## config.mk

```make
export PLATFORM = ihp-sg13g2
export DESIGN_NAME = rv_muldiv_unit
export DESIGN_NICKNAME = d
export VERILOG_FILES = /design/src/rtl/rv_muldiv_unit.sv
export SDC_FILE = /design/constraint.sdc
export NUM_CORES = 1
export LEC_CHECK = 0
export CAP_MARGIN = 20
export CORE_UTILIZATION = 60
export DETAILED_ROUTE_END_ITERATION = 8
export DONT_BUFFER_PORTS = 1
export GPL_ROUTABILITY_DRIVEN = 1
export PLACE_DENSITY = 0.8
export SYNTH_ARGS = -nofsm -noshare
export SYNTH_HDL_FRONTEND = slang
export SYNTH_SLANG_ARGS = --single-unit
```

## constraint.sdc

```tcl
create_clock -name clk_in -period 3.9 [get_ports clk_in]
set_input_delay 0.78 -clock clk_in [delete_from_list [all_inputs] [get_ports clk_in]]
set_output_delay 0.78 -clock clk_in [all_outputs]
set_load 0.05 [all_outputs]
```

## src/rtl/rv_muldiv_unit.sv

```systemverilog
// rtl/rv_muldiv_unit.sv - iterative RV M-extension multiply/divide engine
// Radix-2 shift-add multiply and restoring divide, one bit per cycle.
module rv_muldiv_unit #(
   parameter int XLEN = 32
) (
   input  logic            clk_in,
   input  logic            rst_in,
   input  logic            start,
   input  logic            kill,
   input  logic [2:0]      funct3,
   input  logic [XLEN-1:0] op_a,
   input  logic [XLEN-1:0] op_b,
   output logic            busy,
   output logic            done,
   output logic [XLEN-1:0] result
);
   localparam int CNT_W = $clog2(XLEN);

   typedef enum logic [1:0] {S_IDLE, S_CALC, S_FIX, S_DONE} state_t;

   state_t              state_q, state_d;
   logic [2:0]          fn_q, fn_d;
   logic [XLEN-1:0]     a_q, a_d;
   logic [XLEN-1:0]     b_q, b_d;
   logic                sa_q, sa_d;
   logic                sb_q, sb_d;
   logic [2*XLEN-1:0]   acc_q, acc_d;
   logic [CNT_W-1:0]    cnt_q, cnt_d;
   logic [XLEN-1:0]     result_q, result_d;

   logic                is_div, a_signed, b_signed, a_sgn, b_sgn;
   logic                div_zero, div_ovf;
   logic [XLEN-1:0]     a_mag, b_mag;
   logic [XLEN:0]       mul_sum, div_diff;
   logic [2*XLEN-1:0]   prod;
   logic [XLEN-1:0]     quot, rem;

   // Operand signedness decoded from funct3 at launch; unsigned ops keep sign=0.
   assign is_div   = funct3[2];
   assign a_signed = is_div ? ~funct3[0] : (funct3[1:0] != 2'b11);
   assign b_signed = is_div ? ~funct3[0] : ~funct3[1];
   assign a_sgn    = a_signed & op_a[XLEN-1];
   assign b_sgn    = b_signed & op_b[XLEN-1];
   assign a_mag    = a_sgn ? -op_a : op_a;
   assign b_mag    = b_sgn ? -op_b : op_b;
   assign div_zero = (op_b == '0);
   assign div_ovf  = ~funct3[0] && (op_a == {1'b1, {(XLEN-1){1'b0}}}) && (&op_b);

   assign mul_sum  = {1'b0, acc_q[2*XLEN-1:XLEN]} + {1'b0, a_q};
   assign div_diff = acc_q[2*XLEN-1:XLEN-1] - {1'b0, b_q};
   assign prod     = (sa_q ^ sb_q) ? -acc_q : acc_q;
   assign quot     = (sa_q ^ sb_q) ? -acc_q[XLEN-1:0] : acc_q[XLEN-1:0];
   assign rem      = sa_q ? -acc_q[2*XLEN-1:XLEN] : acc_q[2*XLEN-1:XLEN];

   always_comb begin
      state_d  = state_q;
      fn_d     = fn_q;
      a_d      = a_q;
      b_d      = b_q;
      sa_d     = sa_q;
      sb_d     = sb_q;
      acc_d    = acc_q;
      cnt_d    = cnt_q;
      result_d = result_q;
      case (state_q)
         S_IDLE, S_DONE: begin
            state_d = S_IDLE;
            if (start) begin
               fn_d  = funct3;
               a_d   = a_mag;
               b_d   = b_mag;
               sa_d  = a_sgn;
               sb_d  = b_sgn;
               acc_d = is_div ? {{XLEN{1'b0}}, a_mag} : {{XLEN{1'b0}}, b_mag};
               cnt_d = CNT_W'(XLEN - 1);
               if (is_div && div_zero) begin
                  result_d = funct3[1] ? op_a : '1;
                  state_d  = S_DONE;
               end else if (is_div && div_ovf) begin
                  result_d = funct3[1] ? '0 : op_a;
                  state_d  = S_DONE;
               end else begin
                  state_d = S_CALC;
               end
            end
         end
         S_CALC: begin
            if (kill) begin
               state_d = S_IDLE;
            end else begin
               if (fn_q[2]) begin
                  // Restoring step: the shifted remainder can need XLEN+1 bits.
                  if (!div_diff[XLEN])
                     acc_d = {div_diff[XLEN-1:0], acc_q[XLEN-2:0], 1'b1};
                  else
                     acc_d = {acc_q[2*XLEN-2:0], 1'b0};
               end else if (acc_q[0]) begin
                  acc_d = {mul_sum, acc_q[XLEN-1:1]};
               end else begin
                  acc_d = {1'b0, acc_q[2*XLEN-1:1]};
               end
               if (cnt_q == '0)
                  state_d = S_FIX;
               else
                  cnt_d = cnt_q - 1'b1;
            end
         end
         S_FIX: begin
            if (kill) begin
               state_d = S_IDLE;
            end else begin
               if (fn_q[2])
                  result_d = fn_q[1] ? rem : quot;
               else
                  result_d = (fn_q[1:0] == 2'b00) ? prod[XLEN-1:0] : prod[2*XLEN-1:XLEN];
               state_d = S_DONE;
            end
         end
         default: state_d = S_IDLE;
      endcase
   end

   always_ff @(posedge clk_in or negedge rst_in) begin
      if (!rst_in) begin
         state_q  <= S_IDLE;
         fn_q     <= '0;
         a_q      <= '0;
         b_q      <= '0;
         sa_q     <= 1'b0;
         sb_q     <= 1'b0;
         acc_q    <= '0;
         cnt_q    <= '0;
         result_q <= '0;
      end else begin
         state_q  <= state_d;
         fn_q     <= fn_d;
         a_q      <= a_d;
         b_q      <= b_d;
         sa_q     <= sa_d;
         sb_q     <= sb_d;
         acc_q    <= acc_d;
         cnt_q    <= cnt_d;
         result_q <= result_d;
      end
   end

   assign busy   = (state_q == S_CALC) || (state_q == S_FIX);
   assign done   = (state_q == S_DONE);
   assign result = result_q;

endmodule
```

# ---- After elaboration in Yosys (flattened, before gate mapping)
# Cells that the tools add are included.
dict set report word_totals {
  inputBits 71
  output_inout_bits 34
  regBits 172
  wordCells 85
}
dict set report classes {
  eq_ne 11
  n_mux 35
  n_bitwise 5
  n_addsub 8
  reduce_logical 17
}
# operator n
set op_table {}
lappend op_table {{32-bit two-way mux} 14}
lappend op_table {{64-bit two-way mux} 6}
lappend op_table {{32-bit negation} 4}
lappend op_table {{64-bit case mux with 2 select lines} 1}
lappend op_table {{64-bit negation} 1}
lappend op_table {{32-bit case mux with 2 select lines} 1}
lappend op_table {{32-bit by 32-bit adder with 33-bit output} 1}
lappend op_table {{33-bit by 32-bit subtractor with 33-bit output} 1}
lappend op_table {{32-bit equality test (second input constant)} 1}
lappend op_table {{32-bit zero test} 1}
lappend op_table {{32-bit AND reduction} 1}
lappend op_table {{5-bit two-way mux} 3}
lappend op_table {{2-bit two-way mux} 6}
lappend op_table {{2-bit != test (second input constant)} 5}
lappend op_table {{5-bit case mux with 2 select lines} 1}
lappend op_table {{4-bit AND reduction} 2}
lappend op_table {{3-bit != test (second input constant)} 2}
lappend op_table {{2-bit case mux with 3 select lines} 1}
lappend op_table {{5-bit zero test} 1}
lappend op_table {{5-bit by 1-bit subtractor with 5-bit output (second input constant)} 1}
lappend op_table {{2-bit equality test (second input constant)} 2}
lappend op_table {{1-bit logical AND} 4}
lappend op_table {{2-bit zero test} 2}
lappend op_table {{2-bit nonzero test} 2}
lappend op_table {{9 further kinds} 12}

# ---- Logic depth before layout (Yosys ltp)
# Gate-level depths: netlist of run 1.
dict set report logic_depth {
  ltp_word 8
  depth_mapped 20
  ltp_nobuf 13
}

# ---- Least setup slack after synthesis of run 1
# OpenSTA, ideal clock, no wires.
dict set report synth_timing {
  kind {in2reg}
  startpoint {input op_b[1]}
  endpoint {register result_q[11], in the netlist result[11]}
  path_buffers 6
  path_stages 18
  t_required_ns 3.777
  t_arrival_ns 2.956
  setup_time_ns 0.123
  slack_ns 0.821
  path_cell_list {buf_4 > nor4_2 > nand4_1 > nor4_2 > nand4_1 > or3_1 > or4_1 > buf_4 > nand3b_1 > buf_4 > nor4_2 > buf_8 > a21oi_2 > a21oi_2 > or2_2 > buf_8 > buf_8 > mux2_1}
}
dict set report synth_via {
  elab_chain_cells 5
  elab_cells_between_ends 10
  cone_classes {1 x eq/ne; 3 x mux; 6 x reduce/logical}
}
# element line
set synth_rtl {}
lappend synth_rtl {{from (decl)} 12} ;# input logic [XLEN-1:0] op_b,
lappend synth_rtl {{32-bit zero test / 32-bit AND reduction (equally long branches)} {46, 47}}
lappend synth_rtl {{1-bit logical AND, on equally long branches} {76, 47}}
lappend synth_rtl {{32-bit two-way mux / 1-bit logical AND (equally long branches)} {76, 79}}
lappend synth_rtl {{32-bit two-way mux / 3-bit != test (equally long branches)} -}
lappend synth_rtl {{32-bit case mux with 2 select lines / 4-bit AND reduction (equally long branches)} -}
lappend synth_rtl {{to (signal assigned)} 143} ;# result_q <= result_d;
lappend synth_rtl {{to (decl)} 29} ;# logic [XLEN-1:0] result_q, result_d;
# Parallel ways exist; a longest one is shown, timed or not. The select of a mux whose other input is x is not followed.
# A chain may end at the register's enable or synchronous reset.

# ---- Worst setup path in the final report of run 1
# Ends and elaborated chain as after synthesis.

==> run summary, run 1 <==
Status
• complete, but fails checks — result of the run
• max-fanout violations — violated checks

Critical path
• sg13g2_nand4_1 — cell with the largest stage delay on the worst path
• 8 — Crit Path Max Fanout
• primary input — launching element type of the critical path
• nor4_2 -> nand4_1 -> nor4_2 -> nand4_1 -> or3_1 -> or4_1 -> nand3b_1 -> nor4_2 -> buf_1 -> buf_1 -> buf_1 -> a21oi_1 -> or3_1 -> o21ai_1 -> mux2_1 — critical path, cell by cell
• in -> reg — crit path kind
• 400 ps — CP max stage delay
• 3960 ps — arrival time reported for the critical path endpoint
• flip-flop — CP endpoint kind
• 4160 ps — required time of the critical path

Finish
• 0 — number of antenna cells inserted
• sg13g2_o21ai_1, sg13g2_nand2_1, sg13g2_nor2_1 — top library cells by usage in the layout, fill and taps aside
• 0.615 — final core utilization
• 30900 um2 — final std cell area, no fill
• 2439 — Layout Nets
• sg13g2_o21ai_1 — most frequent standard cell in the layout excluding fill and tap cells
• 0.769% — area overhead of the layout relative to synthesis
• 0.0278 — ratio of cells with drive above 1 in the final layout

Timing
• 1 — max-fanout violation count
• 651 ps — slew of the pin with the lowest slew margin
• 0.949 — final worst path period share
• 0 — final setup vio count
• 0 — number of slew-limit violations in the final report
• false — RSZ-0062 raised after global routing
• 270 MHz — Fmax achieved
• 0 ps — sum of negative setup slack
• 0.741 — Slew HR
• 3700 ps — post-layout minimum cycle time
• 0 — Hold Vio Cnt, Final
• 9.07 ps — Clock Skew

Clocking
• 380 ps — Clock Latency Late Sink
• 3 — maximum clock path buffer count
• 172 — Clock Sink Count
• 5 — H-tree depth reported by CTS
• 0 — post-CTS setup-driven buffer insertion count
• 0 — number of hold buffers added after cts
• 49 — number of buffers added by the clock tree synthesis step
• 0 — number of instances resized during post-cts repair
• 30 ps — CTS clk-pin slew, worst paths
• built — clock tree from TritonCTS
• sg13g2_buf_8 — Clock Tree Root

Power
• 400 nW/um2 — ratio of total power to cell area
• 1380 nW — Static Leakage
• 8.99 mV — Worst IR Drop VDD

Synth
• 0.275 — area share of the largest cell type after synthesis
• sg13g2_dfrbpq_1 — cell taking the most area after synthesis
• 1 — Syn. warnings
• 172 — synthesis-stage register bit count
• 2539 — Post-Synthesis Net Count
• 0.275 — sequential fraction of the synthesis area
• 34 — distinct cell type count after synthesis
• sg13g2_dfrbpq_1, sg13g2_o21ai_1, sg13g2_xnor2_1, sg13g2_buf_1, sg13g2_nand2_1 — cell types occupying the most area after synthesis
• 30700 um2 — cell area after synthesis
• 2468 — gate count of the mapped netlist
• sg13g2_dfrbpq_1 — most instantiated flip-flop cell in the synthesis netlist
• 12.4 um2 — Synth Area per Inst

Route
• 1655 — number of DRC markers after the initial detailed-route iteration
• 17300 — via total after detailed routing
• 0 — DRC
• 7.28 — detail-routed via count per cell
• 75100 um — routed wire length
• 0 — post-detailed-route count of antenna-violating nets
• 5 — iteration count of the initial detailed-routing pass
• 31.6 um — drt wl/cell

Min path
• reg -> reg — worst min-delay path class

Flow run
• 0 — Max Cap Viol

Global route
• 0 — total congestion overflow after global routing
• 0 — initial antenna violation count
• 0.142 — GRT Util Overall
• 173 — maximum number of pins on one net before global-route repair
• 113000 um — global-route wire length before repair
• 16000 — vias in the first global route

Placed design
• 0.567 — RD Place Congestion
• 59400 um — DPL Wire Length
• 0 — IO Port Bufs
• 29400 um2 — post-place instance area

Floorplan
• 59 — Site Rows
• 68200 um2 — die outline area
• 105 — Boundary Pins
• 261 um — horizontal die dimension
• 261 um — DIE HEIGHT
• 50300 um2 — area inside the core boundary
• 0 — tap cell count
• 0.610 — effective utilization at floorplan

-- worst max-delay path, delay by kind of cell --
family | cells | cell delay [ps]
buffers and inverters | 3 | 600
multiplexers | 1 | 100
AND/OR/NAND/NOR | 9 | 2310
AO/OA/AOI/OAI | 2 | 170
-- kinds of logic after synthesis --
logic type	count (synthesis)	share of synthesized area
xor gates and xnor gates	273	0.129
DFF	172	0.275
and+or+nand+nor	914	0.255
buffers and inverters	426	0.104
muxes	63	0.0372
AOI/OAI and AO/OA	620	0.200
-- final timing paths --
| path | startpoint | to | slack (ps) | cells past startpoint |
|---|---|---|---|---|
| setup / recovery | op_b[1] | result[11] | 200 | 15 |
| setup reg to reg | acc_q[0] | result[6] | 520 | 13 |
| max in group asynchronous | rst_in | acc_q[47] | 3240 | 0 |
| hold reg to reg | a_q[18] | a_q[18] | 290 | 2 |
| min in group asynchronous | rst_in | cnt_q[4] | 510 | 0 |
| hold / removal | a_q[18] | a_q[18] | 290 | 2 |
-- routing by layer --
| metal | wire [um] | global-route usage | up-vias |
|---|---|---|---|
| Metal5 | 159 | 0 | - |
| Metal4 | 7090 | 0.0130 | 30 |
| Metal1 | - | - | 8174 |
| Metal3 | 34600 | 0.231 | 1023 |
| Metal2 | 33200 | 0.335 | 8078 |
-- report_power, final --
group	switching [mW]	total, mW	internal, mW
sequential	0.918	4.41	3.49
combinational	3.71	6.12	2.41
clock	0.626	1.85	1.23
total	5.25	12.4	7.13
-- cell usage after synthesis (62+ instances only) --
cell,n
sg13g2_nor3_1,62
sg13g2_mux2_1,63
sg13g2_inv_1,71
sg13g2_o21ai_1,298
sg13g2_nand2b_1,70
sg13g2_dfrbpq_1,172
sg13g2_nand2_1,292
sg13g2_a21oi_1,186
sg13g2_buf_1,306
sg13g2_xnor2_1,179
sg13g2_nor2_1,210
sg13g2_xor2_1,94
-- per-stage QoR --
step                power, mW  hold WS, ps  worst slack, ps  cells
global route             13.1          318              165   2378
global placement         10.1          275              157   2317
floorplan                8.99          267              821   2468
detailed placement       10.3          286             30.3   2317
finish                   12.4          295              199   2378
CTS                      12.2          296              414   2378
-- sequential cells by signal (all words and copies together) (netlist names) --
name	count
state_q	2
acc_q	64
result	32
fn_q	3
sa_q	1
a_q	32
b_q	32
cnt_q	5
sb_q	1
-- final cells by class --
class,instances,area (um2)
clock buffers,49,1500
clock inverters,12,65.3
fillers,2649,19400
inverters,71,386
multi-input cells,1870,19100
flip-flops and latches,172,8430
repair buffers,204,1480
(Power assumes the default switching activity.)
==> inputs of run 2 (changes only) <==
CORE_ASPECT_RATIO = 1.5   (was default)
MAX_ROUTING_LAYER = Metal4   (was default)
==> run summary, run 2 (same netlist as run 1, synthesis figures left out) <==
Floorplan
• 0 — tap cell count
• 0.612 — effective utilization at floorplan
• 312 um — DIE HEIGHT
• 50200 um2 — area inside the core boundary
• 68500 um2 — die outline area
• 72 — Site Rows
• 220 um — horizontal die dimension
• 105 — Boundary Pins

Power
• 396 nW/um2 — ratio of total power to cell area
• 1370 nW — Static Leakage
• 11.2 mV — Worst IR Drop VDD
• 12.2 mW — overall power consumption

Timing
• 0 — Hold Vio Cnt, Final
• 0 ps — sum of negative setup slack
• 0 — final setup vio count
• 532 ps — worst-case setup margin in the final layout
• 467 ps — slew of the pin with the lowest slew margin
• false — RSZ-0062 raised after global routing
• 0 — number of slew-limit violations in the final report
• 3370 ps — post-layout minimum cycle time
• 0.814 — Slew HR
• 296 ps — Min Hold Slack
• 1 — max-fanout violation count
• 0.864 — final worst path period share
• 13.1 ps — Clock Skew
• 297 MHz — Fmax achieved

Critical path
• primary input — launching element type of the critical path
• 4150 ps — required time of the critical path
• acc_q[3] — Reg2Reg Launch Point
• 8 — Crit Path Max Fanout
• 13 — number of cells on the worst reg-to-reg path
• 660 ps — setup slack on the worst flop-to-flop path
• op_b[1] — start point of the critical path
• in -> reg — crit path kind
• result[8] — worst reg2reg path endpoint
• flip-flop — CP endpoint kind
• 3610 ps — arrival time reported for the critical path endpoint

Placed design
• 56800 um — DPL Wire Length
• 0 — IO Port Bufs
• 192 ps — Post-Place Setup Slack
• 0.686 — RD Place Congestion

Finish
• 0 — number of antenna cells inserted
• 64 — max FFs per register
• sg13g2_o21ai_1 — most frequent standard cell in the layout excluding fill and tap cells
• 2428 — Layout Nets
• 0.615 — final core utilization
• acc_q — Top reg by flops
• 0.0283 — ratio of cells with drive above 1 in the final layout
• sg13g2_o21ai_1, sg13g2_nand2_1, sg13g2_nor2_1 — top library cells by usage in the layout, fill and taps aside
• 0.514% — area overhead of the layout relative to synthesis

Global route
• 173 — maximum number of pins on one net before global-route repair
• 15400 — vias in the first global route
• 0.189 — GRT Util Overall
• 0 — total congestion overflow after global routing
• 0 — initial antenna violation count
• 109000 um — global-route wire length before repair

Clocking
• 49 — number of buffers added by the clock tree synthesis step
• 3 — maximum clock path buffer count
• 0 — post-CTS setup-driven buffer insertion count
• 172 — Clock Sink Count
• 0 — number of instances resized during post-cts repair
• sg13g2_buf_8 — Clock Tree Root
• 5 — H-tree depth reported by CTS
• built — clock tree from TritonCTS
• 30 ps — CTS clk-pin slew, worst paths
• 390 ps — Clock Latency Late Sink
• 0 — number of hold buffers added after cts

Min path
• a_q[18] — Endpoint, Worst Hold
• a_q[18] — hold path startpoint
• reg -> reg — worst min-delay path class
• 2 — hold path depth

Route
• 30.2 um — drt wl/cell
• 0 — post-detailed-route count of antenna-violating nets
• 5 — iteration count of the initial detailed-routing pass
• 71400 um — routed wire length
• 17000 — via total after detailed routing
• 1577 — number of DRC markers after the initial detailed-route iteration
• 7.17 — detail-routed via count per cell
• 0 — DRC

Flow run
• 0 — Max Cap Viol

Status
• max-fanout violations — violated checks
• complete, but fails checks — result of the run

-- run 2: cell types whose count changed in the layout (fill, tap and decap cells not counted) --
cell | previous run | this run
sg13g2_buf_1 | 202 | 190
sg13g2_buf_2 | 2 | 3
-- run 2: metrics by stage --
stage	area [um2]	std cells
floorplan	30700	2468
global placement	29300	2306
detailed placement	29300	2306
CTS	30900	2367
global route	30900	2367
finish	30900	2367
-- run 2: metal layers --
| metal | routed length [um] | part of all wire | track usage |
|---|---|---|---|
| Metal4 | 7390 | 0.10 | 0.0134 |
| Metal2 | 33700 | 0.47 | 0.347 |
| Metal3 | 30300 | 0.42 | 0.203 |
| Metal5 | 0 | 0 | - |
-- run 2: worst max-delay path by stage --
stage / endpoint / slack (ps)
final: result[3] / 530
after floorplan: result[11] / 820
after CTS: result[3] / 610
after global routing: result[3] / 300
after detailed placement: result[3] / 190
after global placement: result[26] / 290
-- run 2: layout make-up --
cell class / instances / area, um2
Fill cell: 2695 / 19300
Multi-Input combinational cell: 1870 / 19100
Sequential cell: 172 / 8430
Clock buffer: 49 / 1500
Timing Repair Buffer: 193 / 1410
Inverter: 71 / 386
Clock inverter: 12 / 65.3
-- run 2: where the power goes --
part / switching [mW] / internal, mW
sequential: 0.909 / 3.49
combinational: 3.57 / 2.40
clock: 0.623 / 1.23
-- run 2: critical path, cell delays in order --
cell and delay [ps]:
sg13g2_nor4_2 180, sg13g2_nand4_1 350, sg13g2_nor4_2 190, sg13g2_nand4_1 220, sg13g2_or3_1 210, sg13g2_or4_1 270, sg13g2_nand3b_1 170, sg13g2_nor4_2 270
sg13g2_buf_2 200, sg13g2_buf_1 170, sg13g2_buf_1 200, sg13g2_a21oi_1 100, sg13g2_nor3_1 130, sg13g2_a21oi_1 70, sg13g2_o21ai_1 110
==> inputs of run 3 (changes only) <==
ABC_AREA = 1   (was default)
==> run summary, run 3 <==
Status
• complete, but fails checks — result of the run
• max-fanout violations — violated checks

Timing
• 7.54 ps — Clock Skew
• true — RSZ-0062 raised after global routing
• 580 ps — slew of the pin with the lowest slew margin
• 27.3 ps — worst-case setup margin in the final layout
• 0 — final setup vio count
• 258 MHz — Fmax achieved
• 3870 ps — post-layout minimum cycle time
• 0.993 — final worst path period share
• 0 — Hold Vio Cnt, Final
• 0.769 — Slew HR
• 0 — number of slew-limit violations in the final report
• 1 — max-fanout violation count

Finish
• 64 — max FFs per register
• acc_q — Top reg by flops
• 31900 um2 — final std cell area, no fill
• 2757 — Layout Nets
• 6.12% — area overhead of the layout relative to synthesis
• 0.109 — ratio of cells with drive above 1 in the final layout
• sg13g2_nand2_1 — most frequent standard cell in the layout excluding fill and tap cells
• sg13g2_nand2_1, sg13g2_a21oi_1, sg13g2_o21ai_1 — top library cells by usage in the layout, fill and taps aside
• 0 — number of antenna cells inserted

Route
• 1576 — number of DRC markers after the initial detailed-route iteration
• 72000 um — routed wire length
• 6.69 — detail-routed via count per cell
• 0 — post-detailed-route count of antenna-violating nets
• 26.7 um — drt wl/cell
• 0 — DRC
• 6 — iteration count of the initial detailed-routing pass
• 18000 — via total after detailed routing

Global route
• 16200 — vias in the first global route
• 0 — total congestion overflow after global routing
• 0.195 — GRT Util Overall
• 0 — initial antenna violation count
• 173 — maximum number of pins on one net before global-route repair
• 111000 um — global-route wire length before repair

Min path
• reg -> reg — worst min-delay path class
• sb_q — hold path startpoint

Synth
• 30000 um2 — cell area after synthesis
• sg13g2_nand2_1, sg13g2_a21oi_1, sg13g2_o21ai_1 — top cells by count, synth
• sg13g2_nand2_1 — cell with the most instances after synthesis
• 2541 — gate count of the mapped netlist
• 2612 — Post-Synthesis Net Count
• 172 — synthesis-stage register bit count
• 0.280 — area share of the largest cell type after synthesis
• 0.280 — sequential fraction of the synthesis area
• sg13g2_dfrbpq_1, sg13g2_nand2_1, sg13g2_a21oi_1, sg13g2_o21ai_1, sg13g2_nor2_1 — cell types occupying the most area after synthesis
• 11.8 um2 — Synth Area per Inst
• 1 — Syn. warnings
• sg13g2_dfrbpq_1 — most instantiated flip-flop cell in the synthesis netlist
• sg13g2_dfrbpq_1 — cell taking the most area after synthesis
• 36 — distinct cell type count after synthesis

Critical path
• reg -> reg — crit path kind
• 200 ps — CP max stage delay
• 4140 ps — arrival time reported for the critical path endpoint
• 4170 ps — required time of the critical path
• sg13g2_dfrbpq_1 — cell with the largest stage delay on the worst path
• flip-flop — CP endpoint kind
• acc_q[1] — Reg2Reg Launch Point
• acc_q[1] — start point of the critical path
• 30 ps — setup slack on the worst flop-to-flop path
• 7 — Crit Path Max Fanout
• flip-flop — launching element type of the critical path
• sg13g2_nor2_2 — most used cell, CP

Clocking
• 380 ps — Clock Latency Late Sink
• 172 — Clock Sink Count
• built — clock tree from TritonCTS
• 0 — number of hold buffers added after cts
• 5 — H-tree depth reported by CTS
• 3 — maximum clock path buffer count
• 49 — number of buffers added by the clock tree synthesis step
• 30 ps — CTS clk-pin slew, worst paths
• sg13g2_buf_8 — Clock Tree Root

Placed design
• 0 — IO Port Bufs
• 57000 um — DPL Wire Length
• 0.711 — RD Place Congestion
• -314 ps — Post-Place Setup Slack
• 29600 um2 — post-place instance area

Flow run
• 0 — Max Cap Viol

Floorplan
• 0.605 — effective utilization at floorplan
• 218 um — horizontal die dimension
• 49600 um2 — area inside the core boundary
• 67300 um2 — die outline area
• 0 — tap cell count
• 309 um — DIE HEIGHT
• 72 — Site Rows
• 105 — Boundary Pins

Power
• 1280 nW — Static Leakage
• 8.57 mV — Worst IR Drop VDD
• 404 nW/um2 — ratio of total power to cell area

==> run 3: cell count changes in the layout (fill, tap and decap cells not counted), moves of 45 or more <==
cell,change
sg13g2_a21oi_1,+130
sg13g2_a221oi_1,-52
sg13g2_buf_1,+59
sg13g2_inv_1,+118
sg13g2_inv_2,+45
sg13g2_mux2_1,-62
sg13g2_nand2_1,+144
sg13g2_nand3_1,+94
sg13g2_nor2_2,+61
sg13g2_xnor2_1,-79
sg13g2_xor2_1,-68
==> run 3: area by class of cell <==
| type | count | area, um2 |
|---|---|---|
| fill | 2691 | 17800 |
| multi-input combinational | 1925 | 17700 |
| sequential | 172 | 8430 |
| timing repair buffer | 278 | 2470 |
| inverter | 260 | 1680 |
| clock buffer | 49 | 1500 |
| clock inverter | 12 | 65.3 |
==> run 3: logic make-up (layout without fill, tap and decap cells) <==
kind of cell | after synthesis | in the layout | share of synthesized area
flip-flops | 172 | 172 | 0.280
XOR/XNOR | 126 | 126 | 0.0609
AO/OA/AOI/OAI | 704 | 704 | 0.226
multiplexers | 1 | 1 | 0.000604
AND/OR/NAND/NOR | 1094 | 1094 | 0.300
buffers and inverters | 444 | 599 | 0.133
==> run 3: timing repair <==
| item | 4_1_cts | 5_1_grt |
|---|---|---|
| pin swaps | 1 | 39 |
| setup buffers | 0 | 52 |
| gates resized for setup | 1 | 67 |
| setup endpoints to repair | 6 | 67 |
==> run 3: critical path: cells and delay by family, from the launching register on <==
kind	cells	cell delay (ps)
AOI/OAI and AO/OA	4	450
buffers and inverters	10	580
DFF	1	200
and+or+nand+nor	29	2530
==> run 3: per-layer routing <==
layer,vias up,wire (um),track usage
Metal5,-,0,-
Metal1,8744,-,-
Metal3,1130,31600,0.214
Metal2,8158,33100,0.353
Metal4,0,7320,0.0119
==> run 3: through the flow <==
step                power, mW  instances  TNS (ps)   util  hold slack (ps)
floorplan                9.40       2541         0      -              274
global route             13.8       2696     -7900  0.642              313
CTS                      12.5       2656         0  0.628              303
detailed placement       10.6       2595     -8980  0.596              294
finish                   12.9       2696         0  0.642              302
global placement         10.4       2595     -6590  0.596              292
==> run 3: power breakdown <==
part / switching (mW) / internal, mW
Sequential: 0.793 / 3.49
Combinational: 4.27 / 2.50
Clock: 0.606 / 1.23
==> run 3: path summary, 6_finish.rpt <==
path                                   end  depth (start not counted)
worst max-delay path            result[12]                         43
worst min-delay path                  sb_q                          2
worst min register to register        sb_q                          2
min in group asynchronous          b_q[28]                          0
worst max register to register  result[12]                         43
max in group asynchronous          a_q[10]                          0
